--- src/rtl/anc_spi_frame_sched.sv ---
`default_nettype none
// ============================================================================
//  Module      : anc_spi_frame_sched
//  Description : SPI master sequencer shared by two requesters (ch0 = ADC
//                read, ch1 = DAC write) with round-robin arbitration.
//                Shifts a FRAME_BITS word out MSB first on MOSI with an
//                idle-high SCK. Returns the low DATA_BITS of the captured
//                MISO frame to the channel that won the link.
//  Revision    : 1.0 - initial release
// ============================================================================
module anc_spi_frame_sched #(
    parameter int FRAME_BITS = 20,
    parameter int DATA_BITS  = 11,
    parameter int CLK_DIV    = 4,
    parameter int GAP_CYCLES = 2
) (
    input  logic                  Clk_i,
    input  logic                  Reset_i,
    input  logic [1:0]            Req_i,
    input  logic [FRAME_BITS-1:0] TxWord0_i,
    input  logic [FRAME_BITS-1:0] TxWord1_i,
    output logic [1:0]            Gnt_o,
    output logic                  SCK_o,
    output logic                  MOSI_o,
    input  logic                  MISO_i,
    output logic                  CS_n_o,
    output logic [DATA_BITS-1:0]  RxData_o,
    output logic                  RxValid_o,
    output logic                  RxChan_o,
    output logic                  Busy_o
);

    // One shared down-phase counter serves SETUP, each SCK half-period and GAP,
    // so it must hold the larger of CLK_DIV and GAP_CYCLES without wrapping.
    localparam int CNT_MAX = (CLK_DIV > GAP_CYCLES) ? CLK_DIV : GAP_CYCLES;
    localparam int CNT_W   = $clog2(CNT_MAX + 1);
    localparam int BIT_W   = (FRAME_BITS > 1) ? $clog2(FRAME_BITS) : 1;

    localparam logic [CNT_W-1:0] c_DIV_LAST = CNT_W'(CLK_DIV - 1);
    localparam logic [CNT_W-1:0] c_GAP_LAST = CNT_W'(GAP_CYCLES - 1);
    localparam logic [BIT_W-1:0] c_BIT_LAST = BIT_W'(FRAME_BITS - 1);

    localparam logic [1:0] c_ST_IDLE  = 2'd0;
    localparam logic [1:0] c_ST_SETUP = 2'd1;
    localparam logic [1:0] c_ST_SHIFT = 2'd2;
    localparam logic [1:0] c_ST_GAP   = 2'd3;

    logic [1:0]            state_q, state_d;
    logic [CNT_W-1:0]      cnt_q, cnt_d;
    logic [BIT_W-1:0]      bit_q, bit_d;
    logic                  half_q, half_d;     // 0 = SCK high phase, 1 = low phase
    logic [FRAME_BITS-1:0] tx_q, tx_d;
    logic [DATA_BITS-1:0]  rx_q, rx_d;
    logic                  last_q, last_d;     // channel granted most recently
    logic [DATA_BITS-1:0]  rxdata_q, rxdata_d;
    logic                  rxchan_q, rxchan_d;
    logic                  rxvalid_q, rxvalid_d;

    logic w_accept;
    logic w_win_ch;
    logic w_div_done;
    logic w_gap_done;
    logic w_sample;
    logic w_bit_end;
    logic w_frame_end;

    // A frame is accepted only from IDLE and never while reset is asserted,
    // so Gnt cannot pulse for a frame that the reset would discard.
    assign w_accept = (state_q == c_ST_IDLE) && Reset_i && (Req_i != 2'b00);

    // Contention goes to the channel that was not served last; a lone
    // request always wins regardless of the pointer.
    assign w_win_ch = (Req_i == 2'b11) ? ~last_q : Req_i[1];

    assign w_div_done  = (cnt_q == c_DIV_LAST);
    assign w_gap_done  = (cnt_q == c_GAP_LAST);
    assign w_sample    = (state_q == c_ST_SHIFT) && !half_q && w_div_done;
    assign w_bit_end   = (state_q == c_ST_SHIFT) &&  half_q && w_div_done;
    assign w_frame_end = w_bit_end && (bit_q == c_BIT_LAST);

    // State register
    always_ff @(posedge Clk_i) begin
        if (!Reset_i) begin
            state_q <= c_ST_IDLE;
        end else begin
            state_q <= state_d;
        end
    end

    // Next-state logic: IDLE -> SETUP -> SHIFT -> GAP -> IDLE
    always_comb begin
        state_d = state_q;
        case (state_q)
            c_ST_IDLE:  if (w_accept)    state_d = c_ST_SETUP;
            c_ST_SETUP: if (w_div_done)  state_d = c_ST_SHIFT;
            c_ST_SHIFT: if (w_frame_end) state_d = c_ST_GAP;
            c_ST_GAP:   if (w_gap_done)  state_d = c_ST_IDLE;
            default:                     state_d = c_ST_IDLE;
        endcase
    end

    // Output decode: SCK/CS_n/MOSI follow state so reset forces idle levels at once
    always_comb begin
        Gnt_o  = 2'b00;
        CS_n_o = 1'b1;
        SCK_o  = 1'b1;
        MOSI_o = 1'b0;
        Busy_o = (state_q != c_ST_IDLE);
        if (w_accept) begin
            Gnt_o = w_win_ch ? 2'b10 : 2'b01;
        end
        case (state_q)
            c_ST_SETUP: begin
                CS_n_o = 1'b0;
                MOSI_o = tx_q[FRAME_BITS-1];
            end
            c_ST_SHIFT: begin
                CS_n_o = 1'b0;
                SCK_o  = ~half_q;
                MOSI_o = tx_q[FRAME_BITS-1];
            end
            default: begin
                CS_n_o = 1'b1;
            end
        endcase
    end

    // Datapath next-state: phase counting, shifting and result capture
    always_comb begin
        cnt_d     = cnt_q;
        bit_d     = bit_q;
        half_d    = half_q;
        tx_d      = tx_q;
        rx_d      = rx_q;
        last_d    = last_q;
        rxdata_d  = rxdata_q;
        rxchan_d  = rxchan_q;
        rxvalid_d = 1'b0;
        case (state_q)
            c_ST_IDLE: begin
                cnt_d  = '0;
                bit_d  = '0;
                half_d = 1'b0;
                if (w_accept) begin
                    tx_d   = w_win_ch ? TxWord1_i : TxWord0_i;
                    rx_d   = '0;
                    last_d = w_win_ch;
                end
            end
            c_ST_SETUP: begin
                cnt_d = w_div_done ? '0 : cnt_q + 1'b1;
            end
            c_ST_SHIFT: begin
                if (w_div_done) begin
                    cnt_d  = '0;
                    half_d = ~half_q;
                end else begin
                    cnt_d = cnt_q + 1'b1;
                end
                // MISO is taken just before SCK falls
                if (w_sample) begin
                    rx_d = (rx_q << 1) | DATA_BITS'(MISO_i);
                end
                // Advancing the word here makes MOSI change only as SCK rises
                if (w_bit_end) begin
                    tx_d  = tx_q << 1;
                    bit_d = bit_q + 1'b1;
                end
                if (w_frame_end) begin
                    bit_d     = '0;
                    rxvalid_d = 1'b1;
                    rxdata_d  = rx_q;
                    rxchan_d  = last_q;
                end
            end
            c_ST_GAP: begin
                cnt_d = w_gap_done ? '0 : cnt_q + 1'b1;
            end
            default: begin
                cnt_d = '0;
            end
        endcase
    end

    // Datapath registers; the RR pointer resets to "ch1 last" so ch0 wins first
    always_ff @(posedge Clk_i) begin
        if (!Reset_i) begin
            cnt_q     <= '0;
            bit_q     <= '0;
            half_q    <= 1'b0;
            tx_q      <= '0;
            rx_q      <= '0;
            last_q    <= 1'b1;
            rxdata_q  <= '0;
            rxchan_q  <= 1'b0;
            rxvalid_q <= 1'b0;
        end else begin
            cnt_q     <= cnt_d;
            bit_q     <= bit_d;
            half_q    <= half_d;
            tx_q      <= tx_d;
            rx_q      <= rx_d;
            last_q    <= last_d;
            rxdata_q  <= rxdata_d;
            rxchan_q  <= rxchan_d;
            rxvalid_q <= rxvalid_d;
        end
    end

    assign RxData_o  = rxdata_q;
    assign RxChan_o  = rxchan_q;
    assign RxValid_o = rxvalid_q;

endmodule
`default_nettype wire

--- config.mk ---
export PLATFORM = ihp-sg13g2
export DESIGN_NAME = anc_spi_frame_sched
export DESIGN_NICKNAME = d
export VERILOG_FILES = /design/src/rtl/anc_spi_frame_sched.sv
export SDC_FILE = /design/constraint.sdc
export NUM_CORES = 1
export LEC_CHECK = 0
export CAP_MARGIN = 40
export CORE_MARGIN = 30
export CORE_UTILIZATION = 55
export DETAILED_ROUTE_END_ITERATION = 12
export DONT_BUFFER_PORTS = 1
export PLACE_DENSITY = 0.72
export SLEW_MARGIN = 20
export SYNTH_ARGS = -nofsm -noshare
export SYNTH_HDL_FRONTEND = slang
export SYNTH_SLANG_ARGS = --single-unit
--- constraint.sdc ---
create_clock -name Clk_i -period 1.2 [get_ports Clk_i]
set_input_delay 0 -clock Clk_i [delete_from_list [all_inputs] [get_ports Clk_i]]
set_output_delay 0 -clock Clk_i [all_outputs]
set_load 0.1 [all_outputs]
* Yosys cells after proc, flatten, opt, wreduce, memory -nomap -nowiden
Cells that the tools add are included.
** Operators by class
- Eq/ne operators :: 15
- Add/sub/neg operators :: 2
- Reductions and logical operators :: 21
- Bitwise operators :: 3
- Muxes and demuxes :: 27
** Operators with widths (number)
- 20-bit 2-to-1 mux :: 3
- 20-bit one-hot mux with 2 select lines :: 1
- 11-bit 2-to-1 mux :: 2
- 11-bit one-hot mux with 2 select lines :: 1
- 2-bit != test (second input constant) :: 7
- 2-bit 2-to-1 mux :: 6
- 11-bit by 1-bit OR with 11-bit output :: 1
- 5-bit 2-to-1 mux :: 2
- 5-bit one-hot mux with 2 select lines :: 1
- 2-bit AND reduction :: 5
- 3-bit one-hot mux with 3 select lines :: 1
- 2-bit one-hot mux with 4 select lines :: 1
- 1-bit logical AND :: 7
- 2-bit == test (second input constant) :: 3
- 1-bit 2-to-1 mux :: 6
- 3-bit 2-to-1 mux :: 2
- 3-bit AND reduction :: 2
- 2-bit nonzero test :: 3
- 5-bit by 1-bit adder with 5-bit output (second input constant) :: 1
- 5-bit == test (second input constant) :: 1
- 4-bit AND reduction :: 1
- 3-bit by 1-bit adder with 3-bit output (second input constant) :: 1
- 3-bit by 1-bit == test with 1-bit output (second input constant) :: 1
- 3-bit by 2-bit == test with 1-bit output (second input constant) :: 1
- 7 further kinds :: 8
** Storage, ports and cells
- Register bits after elaboration :: 56
- Output and inout port bits :: 19
- Input port bits :: 45
- Logic and storage cells :: 78

* Depth between registers and ports, before layout
Gate-level depths: netlist (run 1).
- Word-level depth :: 6
- Mapped depth :: 8
- Gate-level depth less buffers :: 4

* Least setup slack after synthesis (run 1)
No wires, ideal clock.
- Path kind :: reg2out
- Start point :: reg state_q[0]
- End point :: out MOSI_o
- Setup slack :: -570 ps
- Arrival :: 1770 ps
- Buffers on the path :: 1
- Data required time :: 1200 ps
- Stages on the path, launching flop included :: 4
- Cell sequence :: dfrbpq_1 > buf_1 > xnor2_1 > nor2b_1
** On the way
- Cells in the longest elaborated chain, start to end :: 3
- Elaborated cells on any way between the ends :: 4
- Classes of those cells :: eq/ne (2); mux (1); reduce/logical (1)
** RTL lines
- start: declaration :: line 48 : logic [1:0] state_q, state_d;
- start signal: assignment :: line 84 : state_q <= c_ST_IDLE;
- start signal: assignment :: line 86 : state_q <= state_d;
- 2-bit == test or 2-bit by 1-bit == test with 1-bit output (tied branches) :: line 112 : case (state_q)
- 2-bit OR reduction (no source line) (*)
- 1-bit 2-to-1 mux (*) :: line 112
- end: declaration :: line 24 : output logic MOSI_o,
Mark *: on every way between the ends. The rest lies on a longest branch, timed or not.

* Final worst setup path (run 1)
- Start point :: reg state_q[0]
- End point :: reg state_q[0]
** On the way
- Cells in the longest elaborated chain, start to end :: 6
- Elaborated cells on any way between the ends :: 15
- Classes of those cells :: eq/ne (7); mux (1); reduce/logical (7)
** RTL lines
- 2-bit == test :: line 78, 93
- 1-bit logical AND (2 in a row) :: line 78 : assign w_bit_end = (state_q == c_ST_SHIFT) && half_q && w_div_done;
- 1-bit logical AND :: line 79 : assign w_frame_end = w_bit_end && (bit_q == c_BIT_LAST);
- 2-bit != test (no source line)
- 4-bit AND reduction (no source line)
Parallel ways exist; a longest one is shown, timed or not.
A chain may end at the register's enable or synchronous reset.

==> results of run 1 <==
-- cells in the mapped netlist, drive strengths merged (5+ instances only) --
| master | count | area, sq um |
|---|---|---|
| o21ai | 48 | 435.5 |
| a21oi | 22 | 199.6 |
| nand4 | 23 | 250.4 |
| nand2b | 7 | 68.95 |
| and2 | 24 | 217.7 |
| inv | 16 | 87.09 |
| dfrbpq | 56 | 2743 |
| nor2 | 8 | 61.69 |
| a221oi | 20 | 290.3 |
| nand3 | 16 | 145.2 |
| nand2 | 23 | 166.9 |
| nor2b | 5 | 45.36 |
| and4 | 19 | 275.8 |
| buf | 36 | 364.7 |
-- sequential cells by signal (all words and copies together), names as in the netlist --
name	cells
tx_q	20
RxValid_o	1
half_q	1
cnt_q	3
rx_q	11
bit_q	5
state_q	2
last_q	1
RxChan_o	1
RxData_o	11
-- what timing repair did --
action,in CTS,in global routing
setup endpoints to repair,3,34
resized for setup,3,7
hold buffers,22,3
setup buffers,1,3
pin swaps,1,3
hold endpoints to repair,28,2
-- metal layers --
layer / vias to the layer above / share of wire / GRT usage
Metal5: - / 0.0025 / 0
Metal4: 2 / 0.033 / 0.0005172
Metal3: 84 / 0.43 / 0.1018
Metal1: 1536 / - / -
Metal2: 1298 / 0.53 / 0.1641
-- power breakdown --
| part | switching (W) | internal (W) |
|---|---|---|
| registers | 0.0000254 | 0.00260 |
| clock network | 0.000396 | 0.000342 |
| logic | 0.000186 | 0.000147 |
| total | 0.000607 | 0.00308 |
-- worst max path at each step --
stage | from | slack, ns | cells after the start | endpoint
6_report | state_q[0] | 0.04 | 6 | state_q[0]
5_1_grt | state_q[0] | -0.05 | 7 | Gnt_o[0]
4_1_cts | state_q[0] | 0.02 | 6 | state_q[0]
3_5_place_dp | cnt_q[1] | 0.03 | 5 | rx_q[8]
3_3_place_gp | half_q | 0.08 | 6 | tx_q[13]
2_1_floorplan | state_q[0] | -0.22 | 3 | MOSI_o
-- worst max-delay path: stages, from the launching register on --
cell           delay [ns]
dfrbpq_2             0.21
buf_2                0.11
nor2_2               0.05
inv_1                0.09
o21ai_1              0.09
dlygate4sd3_1        0.39
a221oi_1             0.08
-- metrics by stage --
stage | cells | area [sq um]
final | 489 | 7060
after global routing | 489 | 7060
after CTS | 478 | 6916
after detailed placement | 439 | 6350
after global placement | 439 | 6350
after floorplan | 404 | 6098
-- final cells by class --
type                       count  area [sq um]  area share
clock buffer                  16         181.4     0.02570
inverter                      16         87.09     0.01234
sequential                    56          2747      0.3891
timing repair buffer         105          1145      0.1622
tie                           56         406.4     0.05757
multi-input combinational    240          2493      0.3531
-- logic make-up (layout without fill, tap and decap cells) --
family | after synthesis | in the layout | synth area share
AND/OR/NAND/NOR | 144 | 144 | 0.2576
multiplexers | 1 | 1 | 0.003200
flip-flops | 56 | 56 | 0.4838
AO/OA/AOI/OAI | 93 | 93 | 0.1693
buffers and inverters | 52 | 137 | 0.07968
XOR/XNOR | 2 | 2 | 0.005120
other | 1 | 56 | 0.001280
==> Flow_metrics.wiki, run 1 <==
{| class="wikitable"
! Metric !! Value
|-
| Worst hold path stage count || 3
|-
| Post-synthesis area per instance || 16.25 sq um
|-
| Initial Util || 0.5696
|-
| Dominant synthesized flop cell || dfrbpq_1
|-
| Length of the first detailed-routing pass in iterations || 4
|-
| Row Count || 26
|-
| Sequential fraction of the synthesis area || 0.4838
|-
| Maximum count of clock buffers along a single path || 2
|-
| Final estimated routing congestion in global placement || 0.5076
|-
| Worst min path class || input port to flip-flop
|-
| Number of distinct library cell variants in the gate-level netlist after synthesis || 33
|-
| HPWL after DPL || 9500 microns
|-
| Max Fclk || 865.3 MHz
|-
| Num tapcells || 0
|-
| Setup total negative slack || 0 ns
|-
| Final-layout fill cell count || 474
|-
| Layout Area Growth over Synthesis || 24.51%
|-
| Layout cell share with drive strength beyond 1 || 0.09407
|-
| Final hold slack || 0.01148 ns
|-
| Endpoint, Worst Hold || tx_q[14]
|-
| Setup repair after global routing missed its margin || yes
|-
| First-iteration detailed-routing DRC count || 158
|-
| Initial antenna violation count || 0
|-
| Worst R2R Path Depth || 6
|-
| Clock root buffer master || buf_4
|-
| Worst-margin pin slew || 0.4391 ns
|-
| FF+latch count, synth || 56
|-
| Crit Reg-Reg Endpoint || state_q[0]
|-
| Warnings from Yosys || 1
|-
| Arrival @ worst endpoint || 1.25 ns
|-
| Number of I/O pins || 64
|-
| Most common cell after layout, fill and taps aside || buf_1
|-
| Number of remaining DRC errors || 0
|-
| Wire length the detailed router placed on Metal2 || 6691 microns
|-
| Maximum fanout along the worst path || 6
|-
| Metal4 layer wire length in the routed design || 411 microns
|-
| Total of max-cap violations || 0
|-
| TritonCTS Buffers || 9
|-
| Cell area after synthesis || 5670 sq um
|-
| Total Die Area || 26090 sq um
|-
| Number of H-tree levels || 3
|-
| Number of slew-limit violations in the final report || 0
|-
| Count of endpoints failing setup in the final report || 0
|-
| Power density over cell area || 523.0 nW/um^2
|-
| Mean number of vias per cell || 5.971
|-
| Commonest non-fill, non-tap cells in the layout || 60 x buf_1, 56 x tiehi, 54 x dfrbpq_1
|-
| Shortest clock period the worst path allows after layout || 1.156 ns
|-
| Buffers on Ports || 0
|-
| Critical R2R Launch || state_q[0]
|-
| Final nets || 529
|-
| Final Hold Vio Count || 0
|-
| Overall overflow remaining after global route || 0
|-
| Clock Pin Slew Worst Setup and Hold Paths || 0.05 ns
|-
| First-pass GRT wire length || 19250 microns
|-
| Total Power || 0.003692 W
|-
| HP Start || Req_i[1]
|-
| Kind of start point of the critical path || flip-flop
|-
| Overall via count from detail_route || 2920
|-
| Minimum setup slack in the final design || 0.04429 ns
|-
| Final ANT Viol Nets || 0
|-
| # diodes || 0
|-
| Routed wire per std cell || 25.69 microns
|-
| Cell count after synthesis || 349
|-
| Global-route usage over all layers || 0.06485
|-
| Peak ir drop on the vdd network || 5.835 mV
|-
| Critical path class || flip-flop to flip-flop
|-
| Required time at the endpoint of the critical path || 1.29 ns
|-
| Worst setup EP type || flip-flop
|-
| Core Util, Final || 0.7093
|-
| Placeable Area || 9954 sq um
|-
| Clk sinks || 56
|-
| Clock tree from TritonCTS || done
|-
| Clock latency on the worst-skew pair || 0.23 ns
|-
| Result of the run || completed
|-
| Final Skew || 0.004380 ns
|-
| Pin count of the biggest net entering global routing || 24
|-
| Final period util || 0.9631
|-
| Worst slack, placed || 0.02974 ns
|-
| Vertical extent of the die || 161.5 microns
|-
| Routed wire length on Metal3 || 5426 microns
|-
| Via count of the first global-routing pass || 2947
|-
| Max-fanout violation count || 0
|-
| Setup slack of the worst register-to-register path || 0.04 ns
|-
| Floorplan die width || 161.5 microns
|-
| Reported leakage power || 218.5 nW
|-
| Relative slew slack || 0.8249
|-
| Total detailed-routing wirelength || 12560 microns
|}
Note: power is estimated with default switching activity, not from simulation.
==> inputs of run 2 (changes only) <==
--- a/config.mk
+++ b/config.mk
@@ -5,6 +5,7 @@
 export SDC_FILE = /design/constraint.sdc
 export NUM_CORES = 1
 export LEC_CHECK = 0
+export ABC_AREA = 1
 export CAP_MARGIN = 40
 export CORE_MARGIN = 30
 export CORE_UTILIZATION = 55
==> run 2 against run 1 <==
Effect of this change:
- cell count rose by 9.4%
- first-iteration DRC count decreased by 16%
- highest routed layer is now Metal4
- critical endpoint is now last_q
- maximum frequency grew 1.1%
- critical path depth unchanged
- combinational power up 120%
- sequential share of layout area increased by 1.7 points
- design area decreased by 4.0%
- largest power group unchanged
- synthesized cell count is 20% higher
==> Flow_metrics.wiki, run 2 <==
{| class="wikitable"
! Metric !! Value
|-
| Maximum count of clock buffers along a single path || 2 (unchanged)
|-
| Row Count || 26 (unchanged)
|-
| HP Start || TxWord0_i[6] (was Req_i[1])
|-
| Final period util || 0.9530 (was 0.9631)
|-
| Setup total negative slack || 0 ns (unchanged)
|-
| Arrival @ worst endpoint || 1.27 ns (was 1.25 ns)
|-
| Cell area after synthesis || 5715 sq um (was 5670 sq um)
|-
| Biggest area contributors in the synthesized netlist || dfrbpq_1 48%, nand2_1 15%, nand3_1 7.6% (was dfrbpq_1 48%, o21ai_1 7.7%, a221oi_1 5.1%)
|-
| Clk sinks || 56 (unchanged)
|-
| Initial Util || 0.5742 (was 0.5696)
|-
| First-pass GRT wire length || 17470 microns (was 19250 microns)
|-
| Commonest non-fill, non-tap cells in the layout || 117 x nand2_1, 56 x tiehi, 52 x dfrbpq_1 (was 60 x buf_1, 56 x tiehi, 54 x dfrbpq_1)
|-
| Clock Pin Slew Worst Setup and Hold Paths || 0.05 ns (about the same)
|-
| Final hold slack || 0.006112 ns (was 0.01148 ns)
|-
| Number of slew-limit violations in the final report || 0 (unchanged)
|-
| Peak ir drop on the vdd network || 5.343 mV (was 5.835 mV)
|-
| Warnings from Yosys || 1 (unchanged)
|-
| Fraction of the mapped netlist area in compound gates || 0.1143 (was 0.1693)
|-
| Main combinational cell family by area after synthesis || simple AND/OR/NAND/NOR gates (unchanged)
|-
| # diodes || 0 (unchanged)
|-
| Core Util, Final || 0.6812 (was 0.7093)
|-
| Simple-gate share of the synthesized area || 0.3124 (was 0.2576)
|-
| Fraction of power spent switching nets || 0.2170 (was 0.1645)
|-
| First-iteration detailed-routing DRC count || 133 (was 158)
|-
| Placeable Area || 9954 sq um (unchanged)
|-
| Multi-input combinational cell area || 2478 sq um (was 2493 sq um)
|-
| Top cells by instance count after synthesis || 121 x nand2_1, 56 x dfrbpq_1, 48 x nand3_1 (was 56 x dfrbpq_1, 48 x o21ai_1, 24 x and2_1)
|-
| Final nets || 575 (was 529)
|-
| Portion of total power attributed to sequential cells || 0.649 (was 0.710)
|-
| Internal || 0.003307 W (was 0.003085 W)
|-
| Clock root buffer master || buf_4 (unchanged)
|-
| Area share of xor/xnor cells in the synthesized design || 0.002540 (was 0.005120)
|-
| Max Fclk || 874.4 MHz (was 865.3 MHz)
|-
| Initial antenna violation count || 0 (unchanged)
|-
| Relative slew slack || 0.8282 (was 0.8249)
|-
| Total of max-cap violations || 0 (unchanged)
|-
| Worst-margin pin slew || 0.4308 ns (was 0.4391 ns)
|-
| Mean number of vias per cell || 5.163 (was 5.971)
|-
| Endpoint, Worst Hold || tx_q[6] (was tx_q[14])
|-
| Multiplexer area fraction after synthesis || 0 (was 0.003200)
|-
| Final-layout fill cell count || 516 (was 474)
|-
| Layout Area Growth over Synthesis || 18.63% (was 24.51%)
|-
| Number of distinct library cell variants in the gate-level netlist after synthesis || 25 (was 33)
|-
| Max FFs per register || 20 (unchanged)
|-
| Worst setup EP type || flip-flop (unchanged)
|-
| Maximum fanout along the worst path || 4 (was 6)
|-
| Cell count after synthesis || 420 (was 349)
|-
| Pin count of the biggest net entering global routing || 39 (was 24)
|-
| Part of the power in the clock network || 0.175 (was 0.200)
|-
| Final estimated routing congestion in global placement || 0.5342 (was 0.5076)
|-
| Length of the first detailed-routing pass in iterations || 4 (unchanged)
|-
| FF/Latch Area || 2751 sq um (was 2747 sq um)
|-
| Power density over cell area || 622.9 nW/um^2 (was 523.0 nW/um^2)
|-
| Wire length the detailed router placed on Metal2 || 6334 microns (was 6691 microns)
|-
| Worst hold path stage count || 4 (was 3)
|-
| Critical R2R Launch || state_q[0] (unchanged)
|-
| Combinational fraction of design power || 0.175 (was 0.090)
|-
| Vertical extent of the die || 161.9 microns (was 161.5 microns)
|-
| Total Power || 0.004224 W (was 0.003692 W)
|-
| Required time at the endpoint of the critical path || 1.32 ns (was 1.29 ns)
|-
| Total detailed-routing wirelength || 11100 microns (was 12560 microns)
|-
| Via count of the first global-routing pass || 2790 (was 2947)
|-
| Crit Reg-Reg Endpoint || last_q (was state_q[0])
|-
| Dominant synthesized flop cell || dfrbpq_1 (unchanged)
|-
| Overall via count from detail_route || 2762 (was 2920)
|-
| TritonCTS Buffers || 9 (unchanged)
|-
| Buffers on Ports || 0 (unchanged)
|-
| Final Hold Vio Count || 0 (unchanged)
|-
| Critical path class || flip-flop to flip-flop (unchanged)
|-
| Result of the run || completed (unchanged)
|-
| FF+latch count, synth || 56 (unchanged)
|-
| Routed wire per std cell || 20.74 microns (was 25.69 microns)
|-
| Top cell type by total area after synthesis || dfrbpq_1 (unchanged)
|-
| Floorplan die width || 161.9 microns (was 161.5 microns)
|-
| Switching power summed over all nets || 0.0009167 W (was 0.0006074 W)
|-
| Max-fanout violation count || 0 (unchanged)
|-
| Yosys top cell area share || 0.4800 (was 0.4838)
|-
| Final Skew || 0.006624 ns (was 0.004380 ns)
|-
| Clock latency on the worst-skew pair || 0.24 ns (was 0.23 ns)
|-
| Num tapcells || 0 (unchanged)
|-
| Largest register by flop count || tx_q (unchanged)
|-
| Most common cell after layout, fill and taps aside || nand2_1 (was buf_1)
|-
| Post-synthesis area per instance || 13.61 sq um (was 16.25 sq um)
|-
| Shortest clock period the worst path allows after layout || 1.144 ns (was 1.156 ns)
|-
| Worst min path class || input port to flip-flop (unchanged)
|-
| Kind of start point of the critical path || flip-flop (unchanged)
|-
| Layout cell share with drive strength beyond 1 || 0.1103 (was 0.09407)
|-
| Setup repair after global routing missed its margin || yes (unchanged)
|-
| Count of endpoints failing setup in the final report || 0 (unchanged)
|-
| Routed wire length on Metal3 || 4574 microns (was 5426 microns)
|-
| Sequential fraction of the synthesis area || 0.4800 (was 0.4838)
|-
| Number of H-tree levels || 3 (unchanged)
|-
| Total Die Area || 26220 sq um (was 26090 sq um)
|-
| Clock tree from TritonCTS || done (unchanged)
|-
| Final ANT Viol Nets || 0 (unchanged)
|-
| Setup slack of the worst register-to-register path || 0.06 ns (was 0.04 ns)
|-
| Overall overflow remaining after global route || 0 (unchanged)
|-
| HPWL after DPL || 8373 microns (was 9500 microns)
|-
| Metal4 layer wire length in the routed design || 189 microns (was 411 microns)
|-
| Reported leakage power || 226.4 nW (was 218.5 nW)
|-
| Global-route usage over all layers || 0.05791 (was 0.06485)
|-
| Worst R2R Path Depth || 6 (unchanged)
|-
| Number of I/O pins || 64 (unchanged)
|-
| Number of remaining DRC errors || 0 (unchanged)
|-
| Most common cell in the netlist || nand2_1 (was dfrbpq_1)
|}
==> run 2: changes by cell type in the layout (fill, tap and decap cells not counted), moves of 10 or more <==
cell,delta
a221oi_1,-20
nor2_1,+26
nand4_1,-23
buf_1,-13
and2_1,-23
nand3_1,+32
a21oi_1,+19
a21oi_2,+10
dlygate4sd3_1,-13
nand2_1,+94
and4_1,-19
o21ai_1,-33
inv_1,+27
==> run 2: logic make-up after synthesis <==
logic type             after synthesis
other                                1
AO/OA/AOI/OAI                       66
AND/OR/NAND/NOR                    225
XOR/XNOR                             1
flip-flops                          56
buffers and inverters               71
==> run 2: cell type report <==
class,count,share of cell area
tie cells,56,0.05994
flip-flops and latches,56,0.4057
inverters,47,0.03987
multi-input cells,292,0.3655
repair buffers,68,0.1022
clock buffers,16,0.02676
==> run 2: worst max path at each step <==
stage               startpoint          end  slack [ns]
floorplan           state_q[0]     RxChan_o       -0.42
finish              state_q[0]       last_q        0.06
global placement    state_q[1]  RxData_o[1]        0.09
detailed placement    cnt_q[0]      tx_q[1]        0.02
CTS                   cnt_q[0]      tx_q[8]      0.0002
global route        state_q[0]  RxData_o[1]       -0.02
==> run 2: metrics by stage <==
step / instances / area (sq um) / worst slack [ns]
finish: 535 / 6780 / 0.05642
global route: 535 / 6780 / -0.02124
CTS: 525 / 6661 / 0.0001903
detailed placement: 499 / 6314 / 0.01696
global placement: 499 / 6314 / 0.09381
floorplan: 475 / 6164 / -0.4203
==> run 2: power groups by stage <==
stage	clock network [W]	logic, W	registers (W)
floorplan	0	0.000581	0.00277
global placement	0	0.000654	0.00278
detailed placement	0	0.000673	0.00278
CTS	0.000769	0.000714	0.00274
global route	0.000830	0.000829	0.00275
finish	0.000740	0.000741	0.00274
==> run 2: layer usage <==
layer   part of all wire  track usage  vias up
Metal1                 -            -     1546
Metal3              0.41      0.08672       56
Metal5                 0            0        -
Metal4             0.017            0        0
Metal2              0.57       0.1524     1160
==> run 2: repair_timing <==
action	in CTS	in global routing
setup endpoints to repair	1	36
resized for setup	1	10
pin swaps	0	2
setup buffers	0	2
hold buffers	10	3
hold endpoints to repair	42	3
==> run 2: critical path, cell delays in order (launching register included) <==
cell and delay, ns:
dfrbpq_2 0.22, nor2_2 0.09, buf_1 0.13, nand2_2 0.09, a21oi_1 0.09, nand2_1 0.05, dlygate4sd3_1 0.37
==> inputs of run 3 (changes only) <==
--- a/config.mk
+++ b/config.mk
@@ -5,13 +5,13 @@
 export SDC_FILE = /design/constraint.sdc
 export NUM_CORES = 1
 export LEC_CHECK = 0
-export ABC_AREA = 1
 export CAP_MARGIN = 40
-export CORE_MARGIN = 30
+export CORE_MARGIN = 20
 export CORE_UTILIZATION = 55
 export DETAILED_ROUTE_END_ITERATION = 12
 export DONT_BUFFER_PORTS = 1
 export PLACE_DENSITY = 0.72
+export RECOVER_POWER = 50
 export SLEW_MARGIN = 20
 export SYNTH_ARGS = -nofsm -noshare
 export SYNTH_HDL_FRONTEND = slang
==> run 3 against run 2 <==
Effect of this change:
- worst hold slack improved by 0.012 ns
- die area fell by 24%
- via count increased by 10%
- clock power up 1%
- global-route usage up 2.7 points
- design area grew 4.2%
- critical path depth unchanged
- critical path type unchanged
- largest cell class unchanged
- highest routed layer is now Metal5
==> Flow_metrics.wiki, run 3 (same netlist as run 1, synthesis figures left out) <==
{| class="wikitable"
! Metric !! Value
|-
| Worst-margin pin slew || 0.4299 ns (was 0.4308 ns)
|-
| Maximum count of clock buffers along a single path || 2 (unchanged)
|-
| Mean number of vias per cell || 6.206 (was 5.163)
|-
| Power density over cell area || 527.0 nW/um^2 (was 622.9 nW/um^2)
|-
| Result of the run || completed (unchanged)
|-
| Final estimated routing congestion in global placement || 0.5098 (was 0.5342)
|-
| Initial Util || 0.5696 (was 0.5742)
|-
| Placed instance count || 437 (was 499)
|-
| Required time at the endpoint of the critical path || 1.32 ns (about the same)
|-
| Number of I/O pins || 64 (unchanged)
|-
| Metal2 GRT Util || 0.2222 (was 0.1524)
|-
| First-iteration detailed-routing DRC count || 212 (was 133)
|-
| First-pass GRT wire length || 19350 microns (was 17470 microns)
|-
| Via count of the first global-routing pass || 3058 (was 2790)
|-
| Metal4 track utilization from global routing || 0 (unchanged)
|-
| Worst R2R Path Depth || 6 (unchanged)
|-
| Clock Pin Slew Worst Setup and Hold Paths || 0.06 ns (was 0.05 ns)
|-
| Count of endpoints failing setup in the final report || 0 (unchanged)
|-
| Metal3 GRT Util || 0.1284 (was 0.08672)
|-
| Final Hold Vio Count || 0 (unchanged)
|-
| Post-route non-filler standard cell count || 490 (was 535)
|-
| Vertical extent of the die || 141.5 microns (was 161.9 microns)
|-
| Capturing instance or port of the critical path || rx_q[2] (was last_q)
|-
| Kind of start point of the critical path || flip-flop (unchanged)
|-
| Overall via count from detail_route || 3041 (was 2762)
|-
| Peak ir drop on the vdd network || 10.52 mV (was 5.343 mV)
|-
| TritonCTS Buffers || 9 (unchanged)
|-
| Shortest clock period the worst path allows after layout || 1.132 ns (was 1.144 ns)
|-
| Worst min path class || input port to flip-flop (unchanged)
|-
| Critical path class || flip-flop to flip-flop (unchanged)
|-
| Setup slack of the worst register-to-register path || 0.07 ns (was 0.06 ns)
|-
| Overall overflow remaining after global route || 0 (unchanged)
|-
| Number of remaining DRC errors || 0 (unchanged)
|-
| Clock root buffer master || buf_4 (unchanged)
|-
| Setup crit start || cnt_q[0] (was state_q[0])
|-
| Total detailed-routing wirelength || 12170 microns (was 11100 microns)
|-
| Final Skew || 0.01034 ns (was 0.006624 ns)
|-
| Number of H-tree levels || 3 (unchanged)
|-
| Final hold slack || 0.01763 ns (was 0.006112 ns)
|-
| Global-route usage over all layers || 0.08473 (was 0.05791)
|-
| Clock latency on the worst-skew pair || 0.24 ns (about the same)
|-
| Num tapcells || 0 (unchanged)
|-
| Setup total negative slack || 0 ns (unchanged)
|-
| Total Power || 0.003723 W (was 0.004224 W)
|-
| Critical R2R Launch || cnt_q[0] (was state_q[0])
|-
| Crit Reg-Reg Endpoint || rx_q[2] (was last_q)
|-
| Final period util || 0.9432 (was 0.9530)
|-
| Largest register by flop count || tx_q (unchanged)
|-
| Maximum fanout along the worst path || 7 (was 4)
|-
| Final-layout fill cell count || 481 (was 516)
|-
| Placeable Area || 9954 sq um (unchanged)
|-
| Layout Area Growth over Synthesis || 24.58% (was 18.63%)
|-
| Cell area after placement || 6300 sq um (was 6314 sq um)
|-
| Worst Path Buf+Inv || 2 (unchanged)
|-
| Clock tree from TritonCTS || done (unchanged)
|-
| Total of max-cap violations || 0 (unchanged)
|-
| Worst setup EP type || flip-flop (unchanged)
|-
| Most common cell after layout, fill and taps aside || buf_1 (was nand2_1)
|-
| HPWL after DPL || 8883 microns (was 8373 microns)
|-
| Most utilized layer in the global route result || Metal2 (unchanged)
|-
| Floorplan die width || 141.5 microns (was 161.9 microns)
|-
| Arrival @ worst endpoint || 1.25 ns (was 1.27 ns)
|-
| Reported leakage power || 219.0 nW (was 226.4 nW)
|-
| Initial antenna violation count || 0 (unchanged)
|-
| Max Fclk || 883.5 MHz (was 874.4 MHz)
|-
| Max-fanout violation count || 0 (unchanged)
|-
| Highest-delay cell along the critical path || dfrbpq_1 (was dlygate4sd3_1)
|-
| Max FFs per register || 20 (unchanged)
|-
| Pin count of the biggest net entering global routing || 24 (was 39)
|-
| Final ANT Viol Nets || 0 (unchanged)
|-
| Max incr delay on CP || 0.24 ns (was 0.37 ns)
|-
| Total Die Area || 20030 sq um (was 26220 sq um)
|-
| Row Count || 26 (unchanged)
|-
| Final nets || 530 (was 575)
|-
| Routed wire per std cell || 24.84 microns (was 20.74 microns)
|-
| Number of slew-limit violations in the final report || 0 (unchanged)
|-
| Layout cell share with drive strength beyond 1 || 0.09796 (was 0.1103)
|-
| Cell family contributing the most delay on the critical path || simple AND/OR/NAND/NOR gates (was buffers and inverters)
|-
| Clk sinks || 56 (unchanged)
|-
| Worst path cell trace || nand3b_1 -> buf_1 -> or3_1 -> a22oi_1 -> buf_4 -> o21ai_1 (was nor2_2 -> buf_1 -> nand2_2 -> a21oi_1 -> nand2_1 -> dlygate4sd3_1)
|-
| Length of the first detailed-routing pass in iterations || 4 (unchanged)
|-
| Commonest non-fill, non-tap cells in the layout || 57 x buf_1, 56 x tiehi, 53 x dfrbpq_1 (was 117 x nand2_1, 56 x tiehi, 52 x dfrbpq_1)
|-
| # diodes || 0 (unchanged)
|-
| Buffers on Ports || 0 (unchanged)
|-
| Post-route standard cell area excluding fillers || 7063 sq um (was 6780 sq um)
|-
| Number of stages on the worst setup path || 6 (unchanged)
|-
| Relative slew slack || 0.8286 (was 0.8282)
|}
[run 3: how the worst min path moves through the flow]
stage	start	end	slack [ns]	depth (start not counted)
2_1_floorplan	MISO_i	rx_q[0]	0.1	2
3_3_place_gp	MISO_i	rx_q[0]	0.10	2
3_5_place_dp	MISO_i	rx_q[0]	0.11	2
4_1_cts	Req_i[1]	tx_q[2]	0.0007	3
5_1_grt	TxWord0_i[11]	tx_q[11]	0.005	3
6_report	TxWord0_i[7]	tx_q[7]	0.02	3
[run 3: area by class of cell]
cell class | instances | area, sq um | area share
inverter | 16 | 87.09 | 0.01233
timing repair buffer | 106 | 1149 | 0.1626
sequential | 56 | 2749 | 0.3892
tie | 56 | 406.4 | 0.05754
clock buffer | 16 | 181.4 | 0.02569
multi-input combinational | 240 | 2491 | 0.3527
[run 3: through the flow]
stage / setup slack, ns / util
6_report: 0.06814 / 0.7096
5_1_grt: -0.02178 / 0.7096
4_1_cts: 0.007881 / 0.6945
3_5_place_dp: 0.01770 / 0.6329
2_1_floorplan: -0.2158 / -
3_3_place_gp: 0.03161 / 0.6329
[run 3: worst min-delay path, delay by kind of cell]
kind	cells	cell delay (ns)
AND/OR/NAND/NOR	1	0.06
AO/OA/AOI/OAI	2	0.16
[run 3: repair_timing]
item,in CTS,in global routing
pin swaps,1,4
hold buffers,25,3
setup buffers,1,2
gates cloned,0,0
hold endpoints to repair,29,2
gates resized for setup,3,12
setup endpoints to repair,3,45
[run 3: metal layers]
metal	vias up	wire (microns)
Metal2	1413	6335
Metal3	93	5393
Metal4	4	394
Metal5	-	47
Metal1	1531	-
[run 3: power breakdown]
part           switching [W]  total (W)  internal (W)
logic               0.000193   0.000352      0.000159
clock network       0.000405   0.000748      0.000342
registers          0.0000283    0.00262       0.00259
total               0.000626    0.00372       0.00310
